File: src/rtl/mem_rotate_walker.sv
// mem_rotate_walker
//
// Memory-walk rotate engine. It reads NWORDS words, starting at BASE_ADDR
// and spaced STRIDE bytes apart. Each word is rotated and written back to
// the same address. The whole walk is repeated PASSES times, then done rises.
//
// Optional feature: define CHECKSUM_EN to add a `checksum` output. It holds
// the XOR of every word written during the current run.
//
// Ports:
//   clk       rising-edge clock
//   rst       synchronous active-high reset
//   start     one-cycle pulse; starts a run from IDLE or DONE
//   rot_left  1 = rotate left, 0 = rotate right (captured on accepted start)
//   rot_amt   rotate amount (captured on accepted start)
//   addr      registered memory byte address
//   rd_en     read request, held until rd_valid
//   rd_data   read data, valid with rd_valid
//   rd_valid  read completion; may coincide with the first rd_en cycle
//   wr_en     write strobe, one cycle per word
//   wr_data   registered rotated word
//   busy      high while reading or writing
//   done      high once all passes have completed
//   checksum  (CHECKSUM_EN only) running XOR of written words

module mem_rotate_walker #(
    parameter int          DATA_W    = 32,
    parameter int          ADDR_W    = 32,
    parameter int unsigned BASE_ADDR = 0,
    parameter int unsigned STRIDE    = 4,
    parameter int          NWORDS    = 5,
    parameter int          PASSES    = 40
) (
    input  logic                      clk,
    input  logic                      rst,
    input  logic                      start,
    input  logic                      rot_left,
    input  logic [$clog2(DATA_W)-1:0] rot_amt,
    output logic [ADDR_W-1:0]         addr,
    output logic                      rd_en,
    input  logic [DATA_W-1:0]         rd_data,
    input  logic                      rd_valid,
    output logic                      wr_en,
    output logic [DATA_W-1:0]         wr_data,
    output logic                      busy,
    output logic                      done
`ifdef CHECKSUM_EN
    ,
    output logic [DATA_W-1:0]         checksum
`endif
);

    localparam int AMT_W  = $clog2(DATA_W);
    localparam int WCNT_W = $clog2(NWORDS + 1);
    localparam int PCNT_W = $clog2(PASSES + 1);

    localparam logic [ADDR_W-1:0] BASE      = ADDR_W'(BASE_ADDR);
    localparam logic [ADDR_W-1:0] STEP      = ADDR_W'(STRIDE);
    localparam logic [WCNT_W-1:0] LAST_WORD = WCNT_W'(NWORDS - 1);
    localparam logic [PCNT_W-1:0] LAST_PASS = PCNT_W'(PASSES - 1);

    typedef enum logic [1:0] {
        S_IDLE,
        S_RD,
        S_WR,
        S_DONE
    } state_t;

    state_t            state;
    state_t            state_next;
    logic [WCNT_W-1:0] word_cnt;
    logic [PCNT_W-1:0] pass_cnt;
    logic              rot_left_q;
    logic [AMT_W-1:0]  rot_amt_q;
    logic              last_word;
    logic              last_pass;

    // Rotating a doubled copy of the word gives a wrap-around rotate for any
    // amount, including zero, without any special cases.
    function automatic logic [DATA_W-1:0] rotate(
        input logic [DATA_W-1:0] x,
        input logic              left,
        input logic [AMT_W-1:0]  amt
    );
        logic [2*DATA_W-1:0] dbl;
        logic [DATA_W-1:0]   res;
        dbl = {x, x};
        if (left) begin
            dbl = dbl << amt;
            res = dbl[2*DATA_W-1:DATA_W];
        end else begin
            dbl = dbl >> amt;
            res = dbl[DATA_W-1:0];
        end
        return res;
    endfunction

    assign last_word = (word_cnt == LAST_WORD);
    assign last_pass = (pass_cnt == LAST_PASS);

    always_ff @(posedge clk) begin
        if (rst) begin
            state <= S_IDLE;
        end else begin
            state <= state_next;
        end
    end

    always_comb begin
        state_next = state;
        case (state)
            S_IDLE:  if (start) state_next = S_RD;
            S_RD:    if (rd_valid) state_next = S_WR;
            S_WR:    state_next = (last_word && last_pass) ? S_DONE : S_RD;
            S_DONE:  if (start) state_next = S_RD;
            default: state_next = S_IDLE;
        endcase
    end

    // Datapath: the rotate settings are captured on start, so later changes
    // to rot_* do not affect a run in progress. The address wraps to BASE at
    // the end of every pass, which also leaves it at BASE in DONE.
    always_ff @(posedge clk) begin
        if (rst) begin
            addr       <= BASE;
            wr_data    <= '0;
            word_cnt   <= '0;
            pass_cnt   <= '0;
            rot_left_q <= 1'b0;
            rot_amt_q  <= '0;
        end else begin
            case (state)
                S_IDLE, S_DONE: begin
                    if (start) begin
                        addr       <= BASE;
                        word_cnt   <= '0;
                        pass_cnt   <= '0;
                        rot_left_q <= rot_left;
                        rot_amt_q  <= rot_amt;
                    end
                end
                S_RD: begin
                    if (rd_valid) begin
                        wr_data <= rotate(rd_data, rot_left_q, rot_amt_q);
                    end
                end
                S_WR: begin
                    if (last_word) begin
                        addr     <= BASE;
                        word_cnt <= '0;
                        pass_cnt <= pass_cnt + 1'b1;
                    end else begin
                        addr     <= addr + STEP;
                        word_cnt <= word_cnt + 1'b1;
                    end
                end
                default: ;
            endcase
        end
    end

`ifdef CHECKSUM_EN
    // XOR of every word written since the last accepted start.
    always_ff @(posedge clk) begin
        if (rst) begin
            checksum <= '0;
        end else if ((state == S_IDLE || state == S_DONE) && start) begin
            checksum <= '0;
        end else if (state == S_WR) begin
            checksum <= checksum ^ wr_data;
        end
    end
`endif

    assign rd_en = (state == S_RD);
    assign wr_en = (state == S_WR);
    assign busy  = (state == S_RD) || (state == S_WR);
    assign done  = (state == S_DONE);

endmodule

File: config.mk
export PLATFORM = asap7
export DESIGN_NAME = mem_rotate_walker
export DESIGN_NICKNAME = d
export VERILOG_FILES = /design/src/rtl/mem_rotate_walker.sv
export SDC_FILE = /design/constraint.sdc
export NUM_CORES = 1
export LEC_CHECK = 0
export BUFFER_PORTS_ARGS = -buffer_cell BUFx4_ASAP7_75t_R
export CAP_MARGIN = 20
export CORE_MARGIN = 1
export CORE_UTILIZATION = 58
export CORNER = BC
export DETAILED_ROUTE_END_ITERATION = 10
export HOLD_SLACK_MARGIN = 2.0
export PLACE_DENSITY = 0.9
export SLEW_MARGIN = 25
export SYNTH_ARGS = -nofsm -noshare
export SYNTH_HDL_FRONTEND = slang
export SYNTH_SLANG_ARGS = --single-unit
File: constraint.sdc
# times in ps, capacitances in fF
create_clock -name clk -period 500 [get_ports clk]
set_clock_uncertainty 5 [all_clocks]
set_input_delay 25 -clock clk [delete_from_list [all_inputs] [get_ports clk]]
set_output_delay 25 -clock clk [all_outputs]
set_load 2 [all_outputs]
==> After elaboration in Yosys (flattened, before gate mapping) <==
Cells that the tools add are included.
{ "word_totals": {"regBits": 81, "latchBits": 0, "ram_bits": 0, "mem_bits_ro": 0, "out_inout_bits": 68, "wordCells": 44, "n_memories": 0} }
{ "classes": {"n_addsub": 3, "n_mul": 0, "div_mod_pow": 0, "magnitude_cmp": 0, "n_eq_ne": 8, "n_shift": 2, "n_mux": 14, "bitwise": 0, "n_reduce_logical": 10} }
{ "ops": {"columns": ["operator", "count"], "rows": [
  ["2-to-1 mux 32 bit", 3],
  ["one-hot mux 32 bit (2 select lines)", 1],
  ["<< shifter 64 x 5 -> 64 bit", 1],
  ["right shift 64 x 5 -> 32 bit", 1],
  ["adder 32 x 3 -> 32 bit, second input constant", 1],
  ["2-to-1 mux 6 bit", 2],
  ["one-hot mux 6 bit (2 select lines)", 1],
  ["AND reduction 2 bit", 4],
  ["adder 6 x 1 -> 6 bit, second input constant", 1],
  ["== test 6 bit, second input constant", 1],
  ["2-to-1 mux 2 bit", 3],
  ["2-to-1 mux 3 bit", 2],
  ["inequality test 2 x 1 -> 1 bit, second input constant", 3],
  ["one-hot mux 2 bit (3 select lines)", 1],
  ["one-hot mux 3 bit (2 select lines)", 1],
  ["== test 2 bit, second input constant", 2],
  ["adder 3 x 1 -> 3 bit, second input constant", 1],
  ["== test 3 bit, second input constant", 1],
  ["AND reduction 3 bit", 1],
  ["== test 2 x 1 -> 1 bit, second input constant", 1],
  ["logical NOT 2 bit", 1],
  ["nonzero test 2 bit", 1],
  ["OR reduction 2 bit", 1],
  ["logical AND 1 bit", 1],
  ["logical OR 1 bit", 1]
]} }

==> Logic depth before layout (Yosys ltp) <==
Gate-level depths: netlist (run 1).
{ "depth": {"depth_word": 4, "mapped_depth": 10, "mapped_depth_nobuf": 7} }

==> Worst setup path after synthesis (run 1) <==
OpenSTA, ideal clock, no wires.
{ "synth_timing": {"kind": "reg-to-reg", "start": "register state[0]", "end": "register addr[24]", "setup_ps": 14.9, "t_arrival_ps": 234.6, "required_time_ps": 480.1, "setup_slack_ps": 245.5, "stages_incl_launch_ff": 9, "path_buffers": 1, "synth_period_minus_slack_ps": 254.5, "path_cell_list": "DFFHQNx1 INVx1 MAJx2 OR4x2 OR5x1 BUFx6f OR4x1 XNOR2x1 AND2x4"} }
{ "synth_via": {"elab_chain_cells": 4} }
{ "synth_lines": {"columns": ["item", "line", "source"], "rows": [
  ["from (decl)", "69", "state_t state;"],
  ["from (signal assigned)", "105", "state <= state_next;"],
  ["== test 2 bit or logical NOT 2 bit (tied branches)", "132", "case (state)"],
  ["OR reduction 2 bit (no source line)", null, null],
  ["inequality test 2 x 1 -> 1 bit (no source line) or nonzero test 2 bit (tied branches)", null, null],
  ["AND reduction 2 bit (no source line)", null, null],
  ["to (signal assigned)", "153", "addr <= addr + STEP;"],
  ["to (decl)", "39", "output logic [ADDR_W-1:0] addr,"]
]} }
Parallel ways exist; a longest one is shown, timed or not.
A chain may end at the register's enable or synchronous reset.

==> Worst setup path after layout (run 1) <==
{ "layout_timing": {"start": "register rot_amt_q[1]", "end": "register wr_data[5]"} }
{ "layout_via": {"elab_chain_cells": 2} }
{ "layout_lines": {"columns": ["item", "line", "source"], "rows": [
  ["from (decl)", "74", "logic [AMT_W-1:0] rot_amt_q;"],
  ["from (signal assigned)", "139", "rot_amt_q <= rot_amt;"],
  ["right shift 64 x 5 -> 32 bit or << shifter 64 x 5 -> 64 bit (tied branches)", "92, 89", null],
  ["2-to-1 mux 32 bit (*)", "88", "if (left) begin"],
  ["to (signal assigned)", "144", "wr_data <= rotate(rd_data, rot_left_q, rot_amt_q);"],
  ["to (decl)", "44", "output logic [DATA_W-1:0] wr_data,"]
]} }
Every way passes the cells marked *; elsewhere a longest branch is shown, timed or not.

==> results.py, run 1 <==
metrics = {
    "status": {
        "status": "complete, no violations",
    },
    "critical_path": {
        "r2r_cells": 8,
        "end_kind": "flip-flop",
        "cp.arrival_ps": 372,
        "path_depth": 8,
        "cp_slowest_stage_delay_ps": 100,
        "cp_top_family": "flip-flops",
        "regToRegEndpoint": "wr_data[5]",
        "ff2ff_setup_slack_ps": 164,
        "crit_path_max_fanout": 70,
        "critPathLaunchType": "flip-flop",
        "cp.required_ps": 536,
        "rr_startpoint": "rot_amt_q[1]",
        "crit_type": "flip-flop to flip-flop",
        "slowest_stage": "DFFHQNx3",
        "cp_cell_sequence": "BUFx6f -> NAND2x1 -> OA211x2 -> OR3x1 -> AO33x2 -> OA21x2 -> OR4x1 -> INVx1",
        "worstPathBufferInverterCount": 2,
    },
    "final_layout": {
        "layout_commonest_cell": "OA21x2",
        "fillers": 1078,
        "diodes": 0,
        "drive_gt1_share_pct": 48.11,
        "area_delta_synth_final_pct": 9.588,
        "layout_common_cells": "OA21x2 (195), INVx1 (131), BUFx4 (116), OA211x2 (83), DFFHQNx1 (78)",
        "stdcell_count": 1214,
        "nets": 1147,
    },
    "clocking": {
        "holdBufCountCts": 7,
        "cts_tree": "done",
        "path_clk_slew_ps": 22,
        "cts_buffers": 9,
        "clock-sinks": 79,
        "cts_max_level": 3,
        "insertion_delay_ps": 50,
        "root_buffer": "BUFx4",
        "cts_resized": 0,
        "cts_setup_buffers": 0,
        "ctsLongestPathBuffers": 2,
    },
    "run": {
        "maxCapViolations": 0,
    },
    "global_routing": {
        "grt_overflow": 0,
        "grt_pass1_wl_mm": 4.605,
        "grt_max_degree": 71,
        "grt_use_total_pct": 13.42,
        "grt_pass1_vias": 9261,
    },
    "placed_design": {
        "place_hpwl_mm": 2.272,
        "place_congestion": 0.7043,
        "numPortBuffers": 107,
        "place_inst": 1190,
    },
    "floorplanning": {
        "die_width_um": 16.21,
        "die_h_um": 16.21,
        "core_um2": 198.6,
        "ioPinCount": 110,
        "initial_core_util_pct": 58.95,
        "die_area_um2": 262.7,
        "num_rows": 52,
    },
    "timing": {
        "maxSlewHeadroom_pct": 39.83,
        "period_share_pct": 67.22,
        "worst_pin_slew_ps": 192.6,
        "final-setup-viol-count": 0,
        "hold_viol_final": 0,
        "setup_tns_ps": 0,
        "rsz0062_at_grt": "false",
        "period_minus_slack_ps": 336.1,
        "slew_viol_final": 0,
        "clock.fmax_mhz": 2975,
    },
    "hold_path": {
        "hold_path.startpoint": "rot_amt[2]",
        "holdPathStages": 3,
        "hp-class": "primary input to flip-flop",
        "hold_end": "rot_amt_q[2]",
    },
    "power": {
        "clock_power_share_pct": 19.0,
        "seqPwrFrac_pct": 31.2,
        "vdd.ir_drop.worst_mv": 2.140,
        "intPower_uw": 519.9,
        "p_total_uw": 850.9,
        "cellPowerDensity_nw_per_um2": 6631,
        "power.share.switching_pct": 38.89,
        "switchingPower_uw": 330.9,
        "p_comb_share_pct": 49.8,
        "leakage_nw": 83.75,
    },
    "logic_synthesis": {
        "synthCells": 1054,
        "netlist_area_um2": 117.1,
        "avgSynthCellArea_um2": 0.1111,
        "yosysWarnings": 1,
        "yosysSeqAreaShare_pct": 19.67,
        "ys_seq_elements": 79,
        "synth_top_area_share_pct": 19.67,
        "synthTopCellsByArea": "DFFHQNx1 (20%), OA21x2 (17%), OA211x2 (8.3%)",
        "yosysUniqueCellTypes": 34,
        "yosysTopAreaCell": "DFFHQNx1",
    },
    "route": {
        "m4_length_um": 575,
        "dr.pass1.iters": 4,
        "wirelength_mm": 3.029,
        "drc": 0,
        "avgRoutedWirePerCell_um": 2.495,
        "via_count": 10770,
        "drt_iter0_markers": 524,
        "wl_m3_mm": 1.394,
        "wl_m2_um": 933,
        "via_per_inst": 8.871,
        "drtAntennaViolNets": 0,
    },
}
-- cell type report --
| type | instances | area (um2) | area share (%) |
|---|---|---|---|
| Clock buffer | 10 | 1.035 | 0.8067 |
| Clock inverter | 6 | 1.050 | 0.8181 |
| Inverter | 131 | 5.730 | 4.465 |
| Tap cell | 104 | 3.033 | 2.363 |
| Tie cell | 2 | 0.08748 | 0.06817 |
| Multi-Input combinational cell | 758 | 81.97 | 63.88 |
| Sequential cell | 79 | 23.07 | 17.98 |
| Timing Repair Buffer | 124 | 12.35 | 9.624 |
-- power groups by stage --
stage               registers, mW  clock network [mW]  logic, mW
finish                      0.265               0.162      0.424
global route                0.266               0.170      0.435
CTS                         0.265               0.162      0.415
detailed placement          0.275                   0      0.413
global placement            0.274                   0      0.409
floorplan                   0.267                   0      0.360
-- cell families (layout without fill, tap and decap cells) --
family / count (synthesis) / count (layout) / synth area share, %
and+or+nand+nor: 249 / 249 / 19.24
adders and majority gates: 1 / 1 / 0.1121
AOI/OAI and AO/OA: 491 / 491 / 48.30
DFF: 79 / 79 / 19.67
buffers and inverters: 216 / 271 / 10.29
xor gates and xnor gates: 17 / 17 / 2.353
other: 1 / 2 / 0.03736
-- metal layers --
layer  GRT usage (%)  vias up  part of all wire [%]
M7                 0        -                 0.066
M6                 0        2                 0.066
M3             25.92     1163                    46
M5             3.428        6                   4.0
M4             4.557      161                    19
M1                 -     4012                     -
M2             31.55     5426                    31
-- state kept, by name, summed over array words and instances (netlist names) --
register,count
addr,30
pass_cnt,6
rot_amt_q,5
rot_left_q,1
state,2
word_cnt,3
wr_data,32
-- cells in the mapped netlist, drive strengths merged --
library cell / instances
AO211: 8
AND4: 1
AND2: 43
OA211: 83
OR5: 3
OR4: 32
AO221: 4
AOI22: 8
MAJ: 1
OAI21: 21
NOR2: 14
XNOR2: 16
XOR2: 1
AOI21: 9
AND3: 24
TIELO: 1
AOI221: 1
INV: 131
AO21: 50
BUF: 85
AND5: 1
OR2: 6
AO33: 40
NAND2: 52
AO22: 72
OA21: 195
DFFHQN: 79
OR3: 73
-- worst register-to-register path, delay by kind of cell, from the launching register on --
kind            cells  stage delay, ps
buf+inv             2              65
flops               1             100
simple gates        3              75
compound gates      3              83
-- metrics by stage --
step / area [um2] / setup WS (ps) / hold WS [ps] / utilization, %
floorplan: 117.1 / 245.5 / 31.08 / -
finish: 128.3 / 163.9 / 4.881 / 64.60
global placement: 125.7 / 178.2 / 42.01 / 63.26
CTS: 128.2 / 175.7 / 2.769 / 64.56
global route: 128.3 / 161.5 / 2.896 / 64.60
detailed placement: 125.7 / 174.5 / 42.39 / 63.26
-- worst max-delay path by stage --
| stage | end | from |
|---|---|---|
| after global placement | wr_data[26] | rot_amt_q[1] |
| after floorplan | addr[24] | state[0] |
| final | wr_data[5] | rot_amt_q[1] |
| after global routing | wr_data[20] | rot_amt_q[1] |
| after CTS | wr_data[5] | rot_amt_q[1] |
| after detailed placement | wr_data[5] | rot_amt_q[1] |
(Power assumes the default switching activity.)
==> inputs of run 2 (changes only) <==
--- a/config.mk
+++ b/config.mk
@@ -5,14 +5,15 @@
 export SDC_FILE = /design/constraint.sdc
 export NUM_CORES = 1
 export LEC_CHECK = 0
+export ABC_AREA = 1
 export BUFFER_PORTS_ARGS = -buffer_cell BUFx4_ASAP7_75t_R
 export CAP_MARGIN = 20
 export CORE_MARGIN = 1
-export CORE_UTILIZATION = 58
+export CORE_UTILIZATION = 55
 export CORNER = BC
 export DETAILED_ROUTE_END_ITERATION = 10
 export HOLD_SLACK_MARGIN = 2.0
-export PLACE_DENSITY = 0.9
+export PLACE_DENSITY = 0.89
 export SLEW_MARGIN = 25
 export SYNTH_ARGS = -nofsm -noshare
 export SYNTH_HDL_FRONTEND = slang
==> constraint.sdc (replaced) <==
# times in ps, capacitances in fF
create_clock -name clk -period 280 [get_ports clk]
set_clock_uncertainty 5 [all_clocks]
set_input_delay 14 -clock clk [delete_from_list [all_inputs] [get_ports clk]]
set_output_delay 14 -clock clk [all_outputs]
set_load 2 [all_outputs]
==> run 2 against run 1 <==
Compared with the run above: critical path depth grew 1; first-iteration DRC count decreased by 50%; worst hold slack got worse by 0.13 ps; power up 110%.
==> results.py, run 2 <==
metrics = {
    "route": {
        "wirelength_mm": 3.322,
        "wl_m3_mm": 1.665,
        "dr.pass1.iters": 5,
        "drtAntennaViolNets": 0,
        "drc": 0,
        "drt_iter0_markers": 263,
        "wl_m2_mm": 1.099,
        "dr.max_layer_used": "M5",
        "via_count": 11580,
        "via_per_inst": 8.184,
        "m4_length_um": 464,
        "avgRoutedWirePerCell_um": 2.348,
    },
    "logic_synthesis": {
        "synth_fa_ha_area_share_pct": 0,
        "synthSimpleGateAreaFrac_pct": 19.96,
        "netlist_area_um2": 137.8,
        "synth_xor_area_share_pct": 0.2433,
        "avgSynthCellArea_um2": 0.1123,
        "ys_seq_elements": 79,
        "synth-compound-area-share_pct": 54.25,
        "synth_commonest_cells": "AOI21x1 (357), OAI21x1 (173), NAND2x1 (127)",
        "synthArstFlopShare_pct": 0,
        "synthTopCellsByArea": "AOI21x1 (30%), DFFHQNx1 (17%), OAI21x1 (15%)",
        "synthCells": 1227,
        "ys.flop_type": "DFFHQNx1",
        "synth_top_area_share_pct": 30.21,
        "yosysWarnings": 1,
        "synth.most_common_cell": "AOI21x1",
        "yosysSeqAreaShare_pct": 16.71,
        "yosysUniqueCellTypes": 36,
        "yosysTopAreaCell": "AOI21x1",
        "synth_comb_area_leader": "compound AO/OA/AOI/OAI gates",
    },
    "floorplanning": {
        "die_width_um": 17.83,
        "num_rows": 58,
        "die_h_um": 17.83,
        "ioPinCount": 110,
        "core_um2": 246.9,
        "initial_core_util_pct": 55.82,
        "die_area_um2": 317.9,
    },
    "clocking": {
        "cts_resized": 0,
        "ctsLongestPathBuffers": 2,
        "clock-sinks": 79,
        "cts_max_level": 3,
        "cts_buffers": 9,
        "root_buffer": "BUFx4",
        "holdBufCountCts": 17,
        "insertion_delay_ps": 52,
        "path_clk_slew_ps": 22,
        "cts_tree": "done",
        "cts_setup_buffers": 0,
    },
    "power": {
        "vdd.ir_drop.worst_mv": 3.816,
        "clock_power_share_pct": 18.4,
        "seqPwrFrac_pct": 25.7,
        "intPower_uw": 945.4,
        "switchingPower_uw": 876.3,
        "leakage_nw": 85.50,
        "power.share.switching_pct": 48.10,
        "cellPowerDensity_nw_per_um2": 12030,
        "p_comb_share_pct": 56.0,
    },
    "final_layout": {
        "drive_gt1_share_pct": 18.17,
        "diodes": 0,
        "layout_common_cells": "AOI21x1 (357), OAI21x1 (173), NAND2x1 (127), BUFx4 (116), AO21x1 (114)",
        "largest_reg_flops": 32,
        "nets": 1336,
        "top_regs": "wr_data x32, addr x30, pass_cnt x6",
        "fin_area_um2": 151.4,
        "utilization_pct": 61.32,
        "fillers": 1187,
        "layout_commonest_cell": "AOI21x1",
        "area_delta_synth_final_pct": 9.848,
        "largest-register": "wr_data",
    },
    "timing": {
        "hold_slack_ps": 4.754,
        "slew_viol_final": 0,
        "clock.fmax_mhz": 3992,
        "final-setup-viol-count": 0,
        "maxSlewHeadroom_pct": 42.47,
        "rsz0062_at_grt": "false",
        "worst_pin_slew_ps": 184.1,
        "period_minus_slack_ps": 250.5,
        "hold_viol_final": 0,
        "setup_tns_ps": 0,
        "period_share_pct": 89.46,
    },
    "global_routing": {
        "grt_pass1_wl_mm": 5.292,
        "grt_max_degree": 66,
        "grt_pass1_vias": 10450,
        "grt_overflow": 0,
        "grt_use_total_pct": 12.63,
    },
    "critical_path": {
        "critPathLaunchType": "flip-flop",
        "end_kind": "flip-flop",
        "cp.required_ps": 325,
        "crit_type": "flip-flop to flip-flop",
        "crit_path_max_fanout": 32,
        "r2r_cells": 9,
        "cp.arrival_ps": 296,
    },
    "placed_design": {
        "numPortBuffers": 107,
        "place_hpwl_mm": 2.697,
        "postPlaceCellArea_um2": 147.7,
        "place_congestion": 0.6337,
    },
    "hold_path": {
        "holdPathStages": 3,
        "hp-class": "primary input to flip-flop",
    },
    "run": {
        "maxCapViolations": 0,
    },
    "status": {
        "status": "complete, no violations",
    },
}
## run 2: changes by cell type after synthesis, sizes merged, moves of 35 or more
cell   delta
AO21     +64
INV      -35
NAND2    +77
AOI21   +348
OA21    -172
AO33     -40
NOR2     +48
OR3      -72
AO22     -72
OA211    -79
OAI21   +152
## run 2: path summary, 6_finish.rpt
path / from / end / slack [ps]
min reg2reg: addr[31] / addr[31] / 38
min: rst / pass_cnt[0] / 5
max reg2reg: rot_amt_q[0] / wr_data[25] / 29
max: rot_amt_q[0] / wr_data[25] / 29
## run 2: critical path, cell delays in order, from the launching register on
cell and delay [ps]:
DFFHQNx1 43, BUFx3 44, NAND2x1 41, AOI21x1 21, OAI21x1 21, AOI21x1 13
NOR2x1 19, AOI21x1 10, AOI21x1 14, AOI21x1 8
## run 2: metal layers
layer | GRT usage (%) | vias to the layer above
M4 | 4.069 | 111
M5 | 2.527 | 0
M2 | 28.68 | 6146
M7 | 0 | -
M3 | 25.98 | 921
M6 | 0 | 0
M1 | - | 4403
## run 2: kinds of logic after synthesis
family | Yosys count
other cells | 1
simple gates | 282
buf+inv | 191
flops | 79
compound gates | 672
xor+xnor | 2
## run 2: layout make-up
| type | instances | area, um2 | area share (%) |
|---|---|---|---|
| Inverter | 96 | 4.476 | 2.956 |
| Multi-Input combinational cell | 956 | 102.6 | 67.78 |
| Clock buffer | 11 | 1.473 | 0.9726 |
| Sequential cell | 79 | 23.09 | 15.25 |
| Tap cell | 116 | 3.383 | 2.234 |
| Timing Repair Buffer | 150 | 15.31 | 10.11 |
| Clock inverter | 5 | 0.9623 | 0.6355 |
| Tie cell | 2 | 0.08748 | 0.05778 |
## run 2: power groups by stage
stage | Clock [mW] | Combinational, mW | Sequential (mW)
5_1_grt | 0.345 | 1.05 | 0.469
4_1_cts | 0.333 | 1.00 | 0.468
6_report | 0.334 | 1.02 | 0.467
3_3_place_gp | 0 | 0.982 | 0.485
3_5_place_dp | 0 | 0.994 | 0.485
2_1_floorplan | 0 | 0.862 | 0.479
## run 2: stage by stage
step	std cells	power, mW	setup slack (ps)
global route	1415	1.865	25.09
global placement	1382	1.467	39.27
finish	1415	1.822	29.50
floorplan	1228	1.340	65.39
detailed placement	1382	1.479	36.92
CTS	1415	1.802	41.55
==> inputs of run 3 (changes only) <==
--- a/config.mk
+++ b/config.mk
@@ -8,12 +8,15 @@
 export ABC_AREA = 1
 export BUFFER_PORTS_ARGS = -buffer_cell BUFx4_ASAP7_75t_R
 export CAP_MARGIN = 20
+export CELL_PAD_IN_SITES_DETAIL_PLACEMENT = 1
+export CELL_PAD_IN_SITES_GLOBAL_PLACEMENT = 1
 export CORE_MARGIN = 1
-export CORE_UTILIZATION = 55
+export CORE_UTILIZATION = 43
 export CORNER = BC
 export DETAILED_ROUTE_END_ITERATION = 10
 export HOLD_SLACK_MARGIN = 2.0
 export PLACE_DENSITY = 0.89
+export SKIP_CTS_REPAIR_TIMING = 1
 export SLEW_MARGIN = 25
 export SYNTH_ARGS = -nofsm -noshare
 export SYNTH_HDL_FRONTEND = slang
==> run 3 against run 2 <==
Compared with the run above: sequential cell count did not move; first-iteration DRC count is 0.76% lower; register-to-register slack worse by 15 ps; final cell count increased by 1.6%; largest power group unchanged; clock-buffer cell count down 1; critical path type unchanged.
==> results.py, run 3 (synthesized netlist as in run 2, its figures left out) <==
metrics = {
    "status": {
        "status": "complete, no violations",
    },
    "placed_design": {
        "dp_slack_ps": 35.72,
        "place_hpwl_mm": 3.037,
        "place_congestion": 0.6191,
        "place_inst": 1403,
        "numPortBuffers": 107,
    },
    "hold_path": {
        "hold_path.startpoint": "rot_amt[4]",
        "hp-class": "primary input to flip-flop",
        "holdPathStages": 4,
        "hold_end": "rot_amt_q[4]",
    },
    "power": {
        "vdd.ir_drop.worst_mv": 3.653,
        "clock_power_share_pct": 16.0,
        "switchingPower_uw": 879.1,
        "seqPwrFrac_pct": 26.2,
        "p_total_mw": 1.791,
        "cellPowerDensity_nw_per_um2": 11760,
        "leakage_nw": 85.85,
        "power.share.switching_pct": 49.09,
        "intPower_uw": 911.5,
        "p_comb_share_pct": 57.8,
    },
    "floorplanning": {
        "die_area_um2": 396.2,
        "num_rows": 66,
        "die_width_um": 19.90,
        "die_h_um": 19.90,
        "ioPinCount": 110,
        "initial_core_util_pct": 43.28,
        "core_um2": 318.5,
    },
    "critical_path": {
        "critPathLaunchType": "flip-flop",
        "crit_type": "flip-flop to flip-flop",
        "end_kind": "flip-flop",
        "cp.required_ps": 315,
        "rr_startpoint": "rot_amt_q[2]",
        "regToRegEndpoint": "wr_data[5]",
        "r2r_cells": 7,
        "cp_cell_sequence": "BUFx24 -> OAI21x1 -> AOI21x1 -> NOR2x1 -> NAND2x1 -> AOI21x1 -> AOI21x1",
        "crit_path_max_fanout": 64,
        "slowest_stage": "DFFHQNx2",
        "cp_slowest_stage_delay_ps": 50,
        "cpMostUsedCell": "AOI21x1",
        "cp.arrival_ps": 301,
        "ff2ff_setup_slack_ps": 14,
    },
    "global_routing": {
        "grt_max_degree": 65,
        "grt_pass1_wl_mm": 5.730,
        "grt_pass1_vias": 10760,
        "grt_use_total_pct": 11.38,
        "grt_overflow": 0,
    },
    "route": {
        "via_count": 11550,
        "wirelength_mm": 3.666,
        "drtAntennaViolNets": 0,
        "avgRoutedWirePerCell_um": 2.551,
        "via_per_inst": 8.038,
        "drc": 0,
        "dr.pass1.iters": 4,
        "drt_iter0_markers": 261,
    },
    "final_layout": {
        "largest_reg_flops": 32,
        "stdcell_count": 1437,
        "utilization_pct": 47.81,
        "layout_commonest_cell": "AOI21x1",
        "diodes": 0,
        "layout_common_cells": "AOI21x1 (357), OAI21x1 (173), NAND2x1 (127), BUFx4 (116), AO21x1 (114)",
        "top_regs": "wr_data x32, addr x30, pass_cnt x6",
        "area_delta_synth_final_pct": 10.47,
        "fillers": 2188,
        "largest-register": "wr_data",
        "drive_gt1_share_pct": 18.54,
        "nets": 1342,
    },
    "timing": {
        "hold_viol_final": 0,
        "fin_ws_ps": 14.10,
        "clock.fmax_mhz": 3761,
        "maxSlewHeadroom_pct": 18.59,
        "period_share_pct": 94.96,
        "worst_pin_slew_ps": 260.5,
        "setup_tns_ps": 0,
        "rsz0062_at_grt": "false",
        "period_minus_slack_ps": 265.9,
        "slew_viol_final": 0,
        "final-setup-viol-count": 0,
    },
    "clocking": {
        "root_buffer": "BUFx4",
        "cts_tree": "done",
        "path_clk_slew_ps": 23,
        "cts_buffers": 9,
        "clock-sinks": 79,
        "insertion_delay_ps": 52,
        "cts_max_level": 3,
        "ctsLongestPathBuffers": 2,
    },
    "run": {
        "maxCapViolations": 0,
    },
}
[run 3: cell types whose count changed in the layout (fill, tap and decap cells not counted)]
cell / before / now
INVx5: 1 / 3
INVx6: 2 / 1
BUFx6f: 15 / 13
BUFx3: 11 / 17
BUFx2: 17 / 18
[run 3: through the flow]
stage	instance area (um2)	hold slack, ps
6_report	152.3	4.753
5_1_grt	152.3	2.728
4_1_cts	151.0	-25.73
3_5_place_dp	148.9	32.07
3_3_place_gp	148.9	32.25
2_1_floorplan	137.9	14.57
[run 3: per-layer routing]
metal  wire [um]  global-route usage [%]  up-vias
M1             -                       -     4415
M2          1410                   27.04     6394
M3          1841                   23.80      658
M4           322                   2.156       83
M5            92                   1.823        0
M6             0                       0        0
M7             0                       0        -
[run 3: power groups by stage]
stage,Sequential [mW],Clock (mW),Combinational [mW]
global route,0.471,0.301,1.07
finish,0.469,0.286,1.04
floorplan,0.479,0,0.862
detailed placement,0.487,0,1.01
CTS,0.470,0.289,1.01
global placement,0.486,0,0.991
[run 3: layout make-up]
class,instances,area [um2],area share [%]
Clock buffer,10,1.035,0.6798
Sequential cell,79,23.09,15.17
Tap cell,132,3.849,2.528
Multi-Input combinational cell,956,102.6,67.40
Clock inverter,6,1.050,0.6894
Inverter,96,4.476,2.939
Tie cell,2,0.08748,0.05745
Timing Repair Buffer,156,16.05,10.54
[run 3: critical path, delay by kind of cell, from the launching register on]
kind | cells | cell delay [ps]
AOI/OAI and AO/OA | 4 | 72
DFF | 1 | 50
and+or+nand+nor | 2 | 36
buffers and inverters | 1 | 25
[run 3: worst max path at each step]
stage,start,to,depth (start not counted)
after floorplan,state[0],addr[17],9
after global placement,rot_amt_q[0],wr_data[24],9
after detailed placement,rot_amt_q[0],wr_data[22],9
after CTS,rot_amt_q[0],wr_data[22],9
after global routing,rot_amt_q[0],wr_data[3],9
final,rot_amt_q[2],wr_data[5],7
